`src/rtl/nn_bus_pkg.sv`:
```
// rtl/nn_bus_pkg.sv - shared address map, status bits and FSM encoding for nn_bus_master
package nn_bus_pkg;

    localparam int ADDR_W = 9;
    localparam int IDX_W  = 5;

    localparam logic [ADDR_W-1:0] ADDR_COEFF0 = 9'd0;
    localparam logic [ADDR_W-1:0] ADDR_OFFSET = 9'd20;
    localparam logic [ADDR_W-1:0] ADDR_DATA   = 9'd21;
    localparam logic [ADDR_W-1:0] ADDR_START  = 9'd22;
    localparam logic [ADDR_W-1:0] ADDR_STATUS = 9'd23;
    localparam logic [ADDR_W-1:0] ADDR_RESULT = 9'd24;

    localparam int STATUS_DONE_BIT = 0;
    localparam int STATUS_ERR_BIT  = 1;

    typedef enum logic [2:0] {
        ST_IDLE,
        ST_LOAD,
        ST_DATA,
        ST_START,
        ST_POLL,
        ST_RESULT,
        ST_OUT
    } state_e;

endpackage

```
`src/rtl/nn_coeff_shadow.sv`:
```
// rtl/nn_coeff_shadow.sv - coefficient/offset shadow register file with dirty tracking
module nn_coeff_shadow
    import nn_bus_pkg::*;
#(
    parameter int Width      = 32,
    parameter int NumEntries = 21
) (
    input  logic             clk,
    input  logic             rst_n,
    input  logic             we,
    input  logic [IDX_W-1:0] widx,
    input  logic [Width-1:0] wdata,
    input  logic [IDX_W-1:0] ridx,
    output logic [Width-1:0] rdata,
    input  logic             clear_dirty,
    output logic             dirty
);

    localparam logic [IDX_W-1:0] LastIdx = IDX_W'(NumEntries - 1);

    logic [Width-1:0] mem_q [NumEntries];
    logic [Width-1:0] mem_d [NumEntries];
    logic             dirty_q;
    logic             dirty_d;
    logic             we_ok;

    assign we_ok = we && (widx <= LastIdx);

    // A write in the same cycle as the read is forwarded, so a load that
    // starts together with a config write sees the new value.
    assign rdata = (we_ok && (widx == ridx)) ? wdata :
                   (ridx <= LastIdx)         ? mem_q[ridx] : '0;

    // Pending write counts as dirty immediately so the job-start decision
    // cannot miss it.
    assign dirty = dirty_q | we_ok;

    always_comb begin
        mem_d   = mem_q;
        dirty_d = dirty_q;
        if (we_ok) begin
            mem_d[widx] = wdata;
            dirty_d     = 1'b1;
        end
        // Clear wins: a write in the clear cycle is already in the reload
        // through the forwarding path above.
        if (clear_dirty) begin
            dirty_d = 1'b0;
        end
    end

    always_ff @(posedge clk or negedge rst_n) begin
        if (!rst_n) begin
            for (int i = 0; i < NumEntries; i++) begin
                mem_q[i] <= '0;
            end
            dirty_q <= 1'b1;
        end else begin
            mem_q   <= mem_d;
            dirty_q <= dirty_d;
        end
    end

endmodule

```
`src/rtl/nn_bus_master.sv`:
```
// rtl/nn_bus_master.sv - bus initiator that runs neuron accelerator jobs from a sample stream
module nn_bus_master
    import nn_bus_pkg::*;
#(
    parameter int Width       = 32,
    parameter int NumCoeff    = 20,
    parameter int PollTimeout = 1023
) (
    input  logic              CLK,
    input  logic              MasterReset,
    input  logic              cfg_we,
    input  logic [IDX_W-1:0]  cfg_idx,
    input  logic [Width-1:0]  cfg_data,
    input  logic              in_valid,
    output logic              in_ready,
    input  logic [Width-1:0]  in_data,
    output logic              out_valid,
    input  logic              out_ready,
    output logic [Width-1:0]  out_data,
    output logic              out_error,
    output logic              busy,
    output logic              write,
    output logic              read,
    output logic [ADDR_W-1:0] address,
    output logic [Width-1:0]  writedata,
    input  logic [Width-1:0]  readdata
);

    localparam int                CntW  = $clog2(PollTimeout + 1);
    localparam logic [IDX_W-1:0]  LastK = IDX_W'(NumCoeff);
    localparam logic [CntW-1:0]   CntMax = CntW'(PollTimeout);

    state_e             state_q, state_d;
    logic [IDX_W-1:0]   k_q, k_d;
    logic [Width-1:0]   sample_q, sample_d;
    logic [CntW-1:0]    cnt_q, cnt_d;
    logic               write_q, write_d;
    logic               read_q, read_d;
    logic [ADDR_W-1:0]  address_q, address_d;
    logic [Width-1:0]   writedata_q, writedata_d;
    logic               in_ready_q, in_ready_d;
    logic               out_valid_q, out_valid_d;
    logic [Width-1:0]   out_data_q, out_data_d;
    logic               out_error_q, out_error_d;
    logic               busy_q, busy_d;

    logic               clear_dirty;
    logic               dirty;
    logic [Width-1:0]   shadow_rdata;

    nn_coeff_shadow #(
        .Width      (Width),
        .NumEntries (NumCoeff + 1)
    ) u_shadow (
        .clk         (CLK),
        .rst_n       (MasterReset),
        .we          (cfg_we),
        .widx        (cfg_idx),
        .wdata       (cfg_data),
        .ridx        (k_d),
        .rdata       (shadow_rdata),
        .clear_dirty (clear_dirty),
        .dirty       (dirty)
    );

    always_comb begin
        state_d     = state_q;
        k_d         = k_q;
        sample_d    = sample_q;
        cnt_d       = cnt_q;
        out_data_d  = out_data_q;
        out_error_d = out_error_q;
        clear_dirty = 1'b0;

        unique case (state_q)
            ST_IDLE: begin
                if (in_ready_q && in_valid) begin
                    sample_d = in_data;
                    k_d      = '0;
                    if (dirty) begin
                        state_d     = ST_LOAD;
                        clear_dirty = 1'b1;
                    end else begin
                        state_d = ST_DATA;
                    end
                end
            end
            ST_LOAD: begin
                if (k_q == LastK) begin
                    state_d = ST_DATA;
                end else begin
                    k_d = k_q + 1'b1;
                end
            end
            ST_DATA: begin
                state_d = ST_START;
            end
            ST_START: begin
                cnt_d   = '0;
                state_d = ST_POLL;
            end
            ST_POLL: begin
                // readdata is combinational from the slave during our read.
                if (readdata[STATUS_DONE_BIT]) begin
                    out_error_d = readdata[STATUS_ERR_BIT];
                    state_d     = ST_RESULT;
                end else begin
                    cnt_d = cnt_q + 1'b1;
                    if (cnt_d == CntMax) begin
                        out_error_d = 1'b1;
                        out_data_d  = '0;
                        state_d     = ST_OUT;
                    end
                end
            end
            ST_RESULT: begin
                out_data_d = readdata;
                state_d    = ST_OUT;
            end
            ST_OUT: begin
                if (out_ready) begin
                    state_d = ST_IDLE;
                end
            end
            default: begin
                state_d = ST_IDLE;
            end
        endcase

        // Bus outputs are registered, so they are computed for the state
        // being entered and appear for exactly that state's cycle.
        write_d     = 1'b0;
        read_d      = 1'b0;
        address_d   = '0;
        writedata_d = '0;
        case (state_d)
            ST_LOAD: begin
                write_d     = 1'b1;
                address_d   = ADDR_COEFF0 + ADDR_W'(k_d);
                writedata_d = shadow_rdata;
            end
            ST_DATA: begin
                write_d     = 1'b1;
                address_d   = ADDR_DATA;
                writedata_d = sample_d;
            end
            ST_START: begin
                write_d   = 1'b1;
                address_d = ADDR_START;
            end
            ST_POLL: begin
                read_d    = 1'b1;
                address_d = ADDR_STATUS;
            end
            ST_RESULT: begin
                read_d    = 1'b1;
                address_d = ADDR_RESULT;
            end
            default: begin
            end
        endcase

        in_ready_d  = (state_d == ST_IDLE);
        busy_d      = (state_d != ST_IDLE);
        out_valid_d = (state_d == ST_OUT);
    end

    always_ff @(posedge CLK or negedge MasterReset) begin
        if (!MasterReset) begin
            state_q     <= ST_IDLE;
            k_q         <= '0;
            sample_q    <= '0;
            cnt_q       <= '0;
            write_q     <= 1'b0;
            read_q      <= 1'b0;
            address_q   <= '0;
            writedata_q <= '0;
            in_ready_q  <= 1'b0;
            out_valid_q <= 1'b0;
            out_data_q  <= '0;
            out_error_q <= 1'b0;
            busy_q      <= 1'b0;
        end else begin
            state_q     <= state_d;
            k_q         <= k_d;
            sample_q    <= sample_d;
            cnt_q       <= cnt_d;
            write_q     <= write_d;
            read_q      <= read_d;
            address_q   <= address_d;
            writedata_q <= writedata_d;
            in_ready_q  <= in_ready_d;
            out_valid_q <= out_valid_d;
            out_data_q  <= out_data_d;
            out_error_q <= out_error_d;
            busy_q      <= busy_d;
        end
    end

    assign write     = write_q;
    assign read      = read_q;
    assign address   = address_q;
    assign writedata = writedata_q;
    assign in_ready  = in_ready_q;
    assign out_valid = out_valid_q;
    assign out_data  = out_data_q;
    assign out_error = out_error_q;
    assign busy      = busy_q;

endmodule

```
`config.mk`:
```
export PLATFORM = asap7
export DESIGN_NAME = nn_bus_master
export DESIGN_NICKNAME = d
export VERILOG_FILES = /design/src/rtl/nn_bus_pkg.sv /design/src/rtl/nn_coeff_shadow.sv /design/src/rtl/nn_bus_master.sv
export SDC_FILE = /design/constraint.sdc
export NUM_CORES = 1
export LEC_CHECK = 0
export ABC_AREA = 1
export BUFFER_PORTS_ARGS = -buffer_cell BUFx2_ASAP7_75t_R
export CAP_MARGIN = 10
export CORE_MARGIN = 1
export CORE_UTILIZATION = 54
export CORNER = BC
export CTS_BUF_LIST = BUFx4_ASAP7_75t_R BUFx8_ASAP7_75t_R
export DETAILED_ROUTE_END_ITERATION = 8
export GPL_TIMING_DRIVEN = 0
export PLACE_DENSITY_LB_ADDON = 0.2
export SETUP_SLACK_MARGIN = 5.0
export SLEW_MARGIN = 20
export SYNTH_ARGS = -nofsm -noshare
export SYNTH_HDL_FRONTEND = slang
export SYNTH_SLANG_ARGS = --single-unit
```
`constraint.sdc`:
```
# times in ps, capacitances in fF
create_clock -name CLK -period 644 [get_ports CLK]
set_input_delay 161 -clock CLK [delete_from_list [all_inputs] [get_ports CLK]]
set_output_delay 161 -clock CLK [all_outputs]
set_load 1 [all_outputs]
```
==> flow_summary.toml, run 1 <==
[run_status]
status = "finished, final reports clean"

[setup_path]
reg2reg_from = "state_q[0]"
r2r-end = "writedata[13]"
critPathRequiredTime_ps = 741
critical_path.max_fanout = 105
cp-end-kind = "asynchronous set/reset pin"
worstPathArrival_ps = 489
crit_chain = "BUFx8 > BUFx16f > BUFx16f > BUFx16f"
max_stage_delay_ps = 39
crit_type = "in2async"
critical_path.slowest_cell = "BUFx16f"
startpoint_type = "input port"
r2r_cells = 14
reg2reg_slack_ps = 274
cp_common_cell = "BUFx16f"

[power_and_ir_drop]
p_leak_nw = 358
p_per_area_nw_per_um2 = 13000
total_power_mw = 9.32
peakVddDrop_uv = 5390

[min_path]
holdPathEnd = "out_data[10]"
hp-start = "out_data[10]"
holdPathStages = 2
hold_class = "reg2reg"

[floorplanning]
dieHeight_um = 36.3
rows = 126
dieWidth_um = 36.3
io_pins = 185
coreArea_um2 = 1170
start_util = 0.546
die_area_um2 = 1320

[place]
gp_congestion = 0.624
placed_area_um2 = 694
dp_hpwl_um = 13000
pre_cts_ws_ps = 197
port_buffers = 145

[synth]
synth_fa_ha_area_frac = 0
synthFlopType = "DFFASRHQNx1"
synth_comb_area_leader = "compound AO/OA/AOI/OAI gates"
synth_cell_types = 38
postSynthCellCount = 4456
synth_simple_gate_area_share = 0.190
synth_xor_area_frac = 0.00156
synthArstFlopShare = 1.00
synth_compound_area_frac = 0.262
ys_warn_count = 1
synth_top_area_frac = 0.475
yosys.area.top_type = "DFFASRHQNx1"
synth_seq_cells = 798
syn_avg_cell_area_um2 = 0.143
syn_area_um2 = 636
ys_seq_area_frac = 0.475
yosys-top-cells-area = "DFFASRHQNx1, NAND2x1, OA21x2"

[timing]
finalWorstSetupSlack_ps = 252
setup_viol = 0
rsz0062_at_grt = "no"
slew_viol_final = 0
fin_crit_ps = 392
period_share = 0.609
final.setup.tns_ps = 0
max_clock_freq_ghz = 2.55
finalClockSkew_ps = 5.42
finalHoldViolations = 0
max-slew-margin-rel = 0.0684
timing_worst_slew_pin_value_ps = 298

[flow_run]
maxCapViolCount = 0

[final_layout]
mostFrequentLayoutCell = "NAND2x1"
drive_gt1_frac = 0.228
layout-area-overhead-vs-synth_pct = 13.1
n_antenna_cell = 0
num-nets-final = 5612
final_cell_mix = "NAND2x1, DFFASRHQNx1, TIEHIx1"
final_area_um2 = 720
final_util = 0.617

[global_route]
overflow = 0
first_global_vias = 39296
track_usage = 0.162
grt_pass1_wl_um = 25500
grt_start_max_net_pins = 106

[detailed_routing]
routed_wl_um = 17900
drtPass1Iterations = 4
dr.first_iter.drc_count = 1258
vias = 46294
avgViaCountPerCell = 7.86
drc = 0
wl_per_cell_um = 3.04
ant_nets = 0

[clock_tree]
cts_buffers = 94
cts.htree.levels = 3
cts_setup_buffers = 0
path_clk_slew_ps = 11
ctsHoldBuffers = 0
clock_latency_ps = 76
ctsResizeCount = 0
cts.sinks = 798
cts-root-buf = "BUFx8"
clk_path_buf_depth = 3
cts_tree = "built"
cells in the mapped netlist, types with 4 or more instances:
cell / n
XOR2x2: 4
OA21x2: 550
AND2x2: 7
AO21x1: 328
NOR2x2: 7
NOR2x1: 311
AO22x1: 34
NAND2x1: 1006
BUFx6f: 10
NAND3x1: 7
AOI21x1: 454
AND3x1: 10
DFFASRHQNx1: 798
OAI21x1: 206
AND4x1: 5
INVx1: 331
BUFx2: 316
BUFx3: 14
BUFx5: 24
power by group:
| part | internal [mW] | switching, mW |
|---|---|---|
| combinational | 1.86 | 3.27 |
| clock | 0.946 | 0.702 |
| sequential | 2.27 | 0.280 |
| total | 5.07 | 4.25 |
cells by family (layout without fill, tap and decap cells):
kind of cell | count (synthesis) | count (layout)
AO/OA/AOI/OAI | 1577 | 1577
XOR/XNOR | 6 | 6
buffers and inverters | 710 | 1031
flip-flops | 798 | 798
other | 2 | 802
AND/OR/NAND/NOR | 1363 | 1363
sequential cells by signal, summed over array words and instances (netlist names):
name / count
out_valid: 1
cnt_q: 10
busy: 1
in_ready: 1
k_q: 5
writedata: 32
write: 1
u_shadow.mem_q: 672
out_data: 32
read: 1
out_error: 1
address: 5
sample_q: 32
u_shadow.dirty_q: 1
state_q: 3
final cells by class:
class / instances / area, µm²
inverters: 335 / 14.8
fillers: 6382 / 447
clock buffers: 142 / 23.6
clock inverters: 25 / 1.85
multi-input cells: 2946 / 289
tie cells: 802 / 35.1
plain buffers: 375 / 30.5
flip-flops and latches: 798 / 303
well taps: 316 / 9.21
repair buffers: 154 / 13.6
routing by layer:
| layer | up-vias | track usage | wire (µm) | share of wire |
|---|---|---|---|---|
| M5 | 10 | 0.0335 | 580 | 0.032 |
| M6 | 2 | 0 | 7 | 0.00039 |
| M7 | - | 0 | 0 | 0 |
| M3 | 4179 | 0.325 | 8640 | 0.48 |
| M4 | 393 | 0.0532 | 2920 | 0.16 |
| M1 | 15678 | - | - | - |
| M2 | 26032 | 0.386 | 5790 | 0.32 |
worst max-delay path: cells and delay by family:
family / cells / cell delay [ps]
buf+inv: 4 / 125
metrics by stage:
stage | instances | hold slack [ps]
finish | 5893 | 46.6
global route | 5893 | 47.4
CTS | 5893 | 46.5
detailed placement | 5726 | 44.9
global placement | 5717 | 44.1
floorplan | 5256 | 42.4
worst max path at each step:
stage	start	slack, ps	endpoint	depth (start not counted)
after floorplan	cfg_idx[1]	266	writedata[10]	12
after global placement	MasterReset	-873	u_shadow.dirty_q	1
after detailed placement	in_valid	197	writedata[13]	14
after CTS	in_valid	278	writedata[13]	14
after global routing	in_valid	263	writedata[13]	14
final	MasterReset	252	u_shadow.mem_q[402]	4
Note: power is estimated with default switching activity, not from simulation.
==> inputs of run 2 (changes only) <==
ABC_AREA = 0   (was 1)
clock period = 340 ps   (was 644 ps; I/O delays follow)
==> flow_summary.toml, run 2 <==
[clock_tree]
path_clk_slew_ps = 12
clock_latency_ps = 75
ctsHoldBuffers = 0
cts.htree.levels = 3
cts.sinks = 798
clk_path_buf_depth = 3
cts_tree = "built"
cts_buffers = 90
cts-root-buf = "BUFx8"

[synth]
syn_area_um2 = 589
yosys-top-cells-area = "DFFASRHQNx1, AO21x1, NOR2x1"
synthFlopType = "DFFASRHQNx1"
ys_seq_area_frac = 0.514
ys_warn_count = 1
synthArstFlopShare = 1.00
synth_cell_types = 41
yosysMostFrequentCell = "AO21x1"
synth_seq_cells = 798
synthTopCellsByCount = "AO21x1, DFFASRHQNx1, NOR2x1"
syn_avg_cell_area_um2 = 0.149
yosys.area.top_type = "DFFASRHQNx1"
postSynthCellCount = 3954
synth_top_area_frac = 0.514

[flow_run]
maxCapViolCount = 0

[setup_path]
critical_path.max_fanout = 10
critPathRequiredTime_ps = 398
worstPathArrival_ps = 401
startpoint_type = "register"
crit_type = "reg2reg"
cp-end-kind = "register"

[power_and_ir_drop]
p_comb_frac = 0.509
peakVddDrop_uv = 9830
p_int_mw = 10.6
power.switching_mw = 6.36
total_power_mw = 16.9
p_per_area_nw_per_um2 = 25000
power_frac_clock = 0.183
sequentialPowerShare = 0.308
p_leak_nw = 321
switching_share = 0.376

[global_route]
overflow = 0
grt_pass1_wl_um = 22900
track_usage = 0.151
grt_start_max_net_pins = 97
first_global_vias = 37828

[timing]
period_share = 1.01
rsz0062_at_grt = "yes"
setup_viol = 15
slew_viol_final = 0
max-slew-margin-rel = 0.129
fin_crit_ps = 343
max_clock_freq_ghz = 2.92
finalHoldViolations = 0
timing_worst_slew_pin_value_ps = 279
finalWorstSetupSlack_ps = -3.03
finalClockSkew_ps = 5.01
whs_ps = 17.0

[final_layout]
num-nets-final = 5154
nFillCells = 5628
regArea_um2 = 303
final_cell_mix = "AO21x1, DFFASRHQNx1, TIEHIx1"
regMostFlops = "u_shadow.mem_q"
multi_input_area_um2 = 251
drive_gt1_frac = 0.216
layout-area-overhead-vs-synth_pct = 14.9
largest_register_ffs = 672
final_area_um2 = 676
mostFrequentLayoutCell = "AO21x1"
n_antenna_cell = 0

[detailed_routing]
avgViaCountPerCell = 8.11
ant_nets = 0
drtPass1Iterations = 5
drc = 0
vias = 43960
routed_wl_um = 15800
wl_per_cell_um = 2.92
dr.first_iter.drc_count = 1348

[place]
gp_congestion = 0.625
pre_cts_ws_ps = -43.6
port_buffers = 179
placed_area_um2 = 648
dp_hpwl_um = 11900

[run_status]
violations = "negative setup slack"
status = "finished with violations"

[floorplanning]
dieWidth_um = 35.0
start_util = 0.547
die_area_um2 = 1230
dieHeight_um = 35.0
io_pins = 185
rows = 121
coreArea_um2 = 1080

[min_path]
hold_class = "in2async"
-- run 2: cell families (layout without fill, tap and decap cells) --
logic type             count (synthesis)  count (layout)  synth area share
XOR/XNOR                               5               5           0.00141
flip-flops                           798             798             0.514
buffers and inverters                521             885            0.0602
AND/OR/NAND/NOR                     1281            1281             0.193
other                                  2             802          0.000149
AO/OA/AOI/OAI                       1347            1347             0.232
-- run 2: path summary, 6_finish.rpt --
kind	startpoint	endpoint	slack, ps	cells after the start
setup / recovery	k_q[1]	writedata[9]	-3	13
hold reg to reg	sample_q[10]	sample_q[10]	46	2
hold / removal	MasterReset	u_shadow.mem_q[283]	17	1
setup reg to reg	k_q[1]	writedata[9]	-3	13
max in group asynchronous	MasterReset	out_data[11]	59	5
min in group CLK	readdata[14]	out_data[14]	24	2
-- run 2: timing repair --
action / in CTS / in global routing
pin swaps: 1 / 31
endpoints found under the setup margin: 32 / 32
hold endpoints to repair: 0 / 0
resized for setup: 28 / 29
setup buffers: 4 / 6
cloned: 1 / 3
-- run 2: layout make-up --
class                           count  area share
Sequential cell                   798       0.447
Multi-Input combinational cell   2633       0.371
Tie cell                          802      0.0519
Buffer                            417      0.0472
Clock buffer                      148      0.0357
Timing Repair Buffer              202      0.0257
Tap cell                          303      0.0131
Inverter                          104     0.00681
Clock inverter                     14     0.00129
-- run 2: worst max-delay path, stage by stage, from the launching register on --
cell	delay, ps
DFFASRHQNx1	53
BUFx3	19
INVx2	8
OR5x1	36
AO21x1	20
BUFx6f	18
NAND2x2	19
INVx2	10
BUFx6f	18
BUFx6f	18
OR4x1	27
OA211x2	28
OA211x2	25
AOI22x1	13
-- run 2: through the flow --
step            util  setup TNS (ps)  std cells
2_1_floorplan      -               0       4754
3_3_place_gp   0.600         -611446       5236
3_5_place_dp   0.603           -1146       5245
4_1_cts        0.627               0       5412
5_1_grt        0.628           -92.1       5421
6_report       0.628           -15.3       5421
-- run 2: per-layer routing --
layer	part of all wire	wire length, µm	vias to the layer above	global-route usage
M1	-	-	15106	-
M2	0.31	4970	24461	0.360
M3	0.48	7680	4023	0.305
M4	0.17	2770	345	0.0521
M5	0.023	368	23	0.0271
M6	0.0035	56	2	0.00170
M7	0.00057	9	-	0.000768
-- run 2: power by group through the flow --
stage          registers (mW)  logic, mW  clock network (mW)
3_3_place_gp             5.46       8.26                   0
6_report                 5.21       8.61                3.10
4_1_cts                  5.20       8.43                3.09
3_5_place_dp             5.26       8.31                   0
2_1_floorplan            5.18       6.75                   0
5_1_grt                  5.25       8.87                3.21
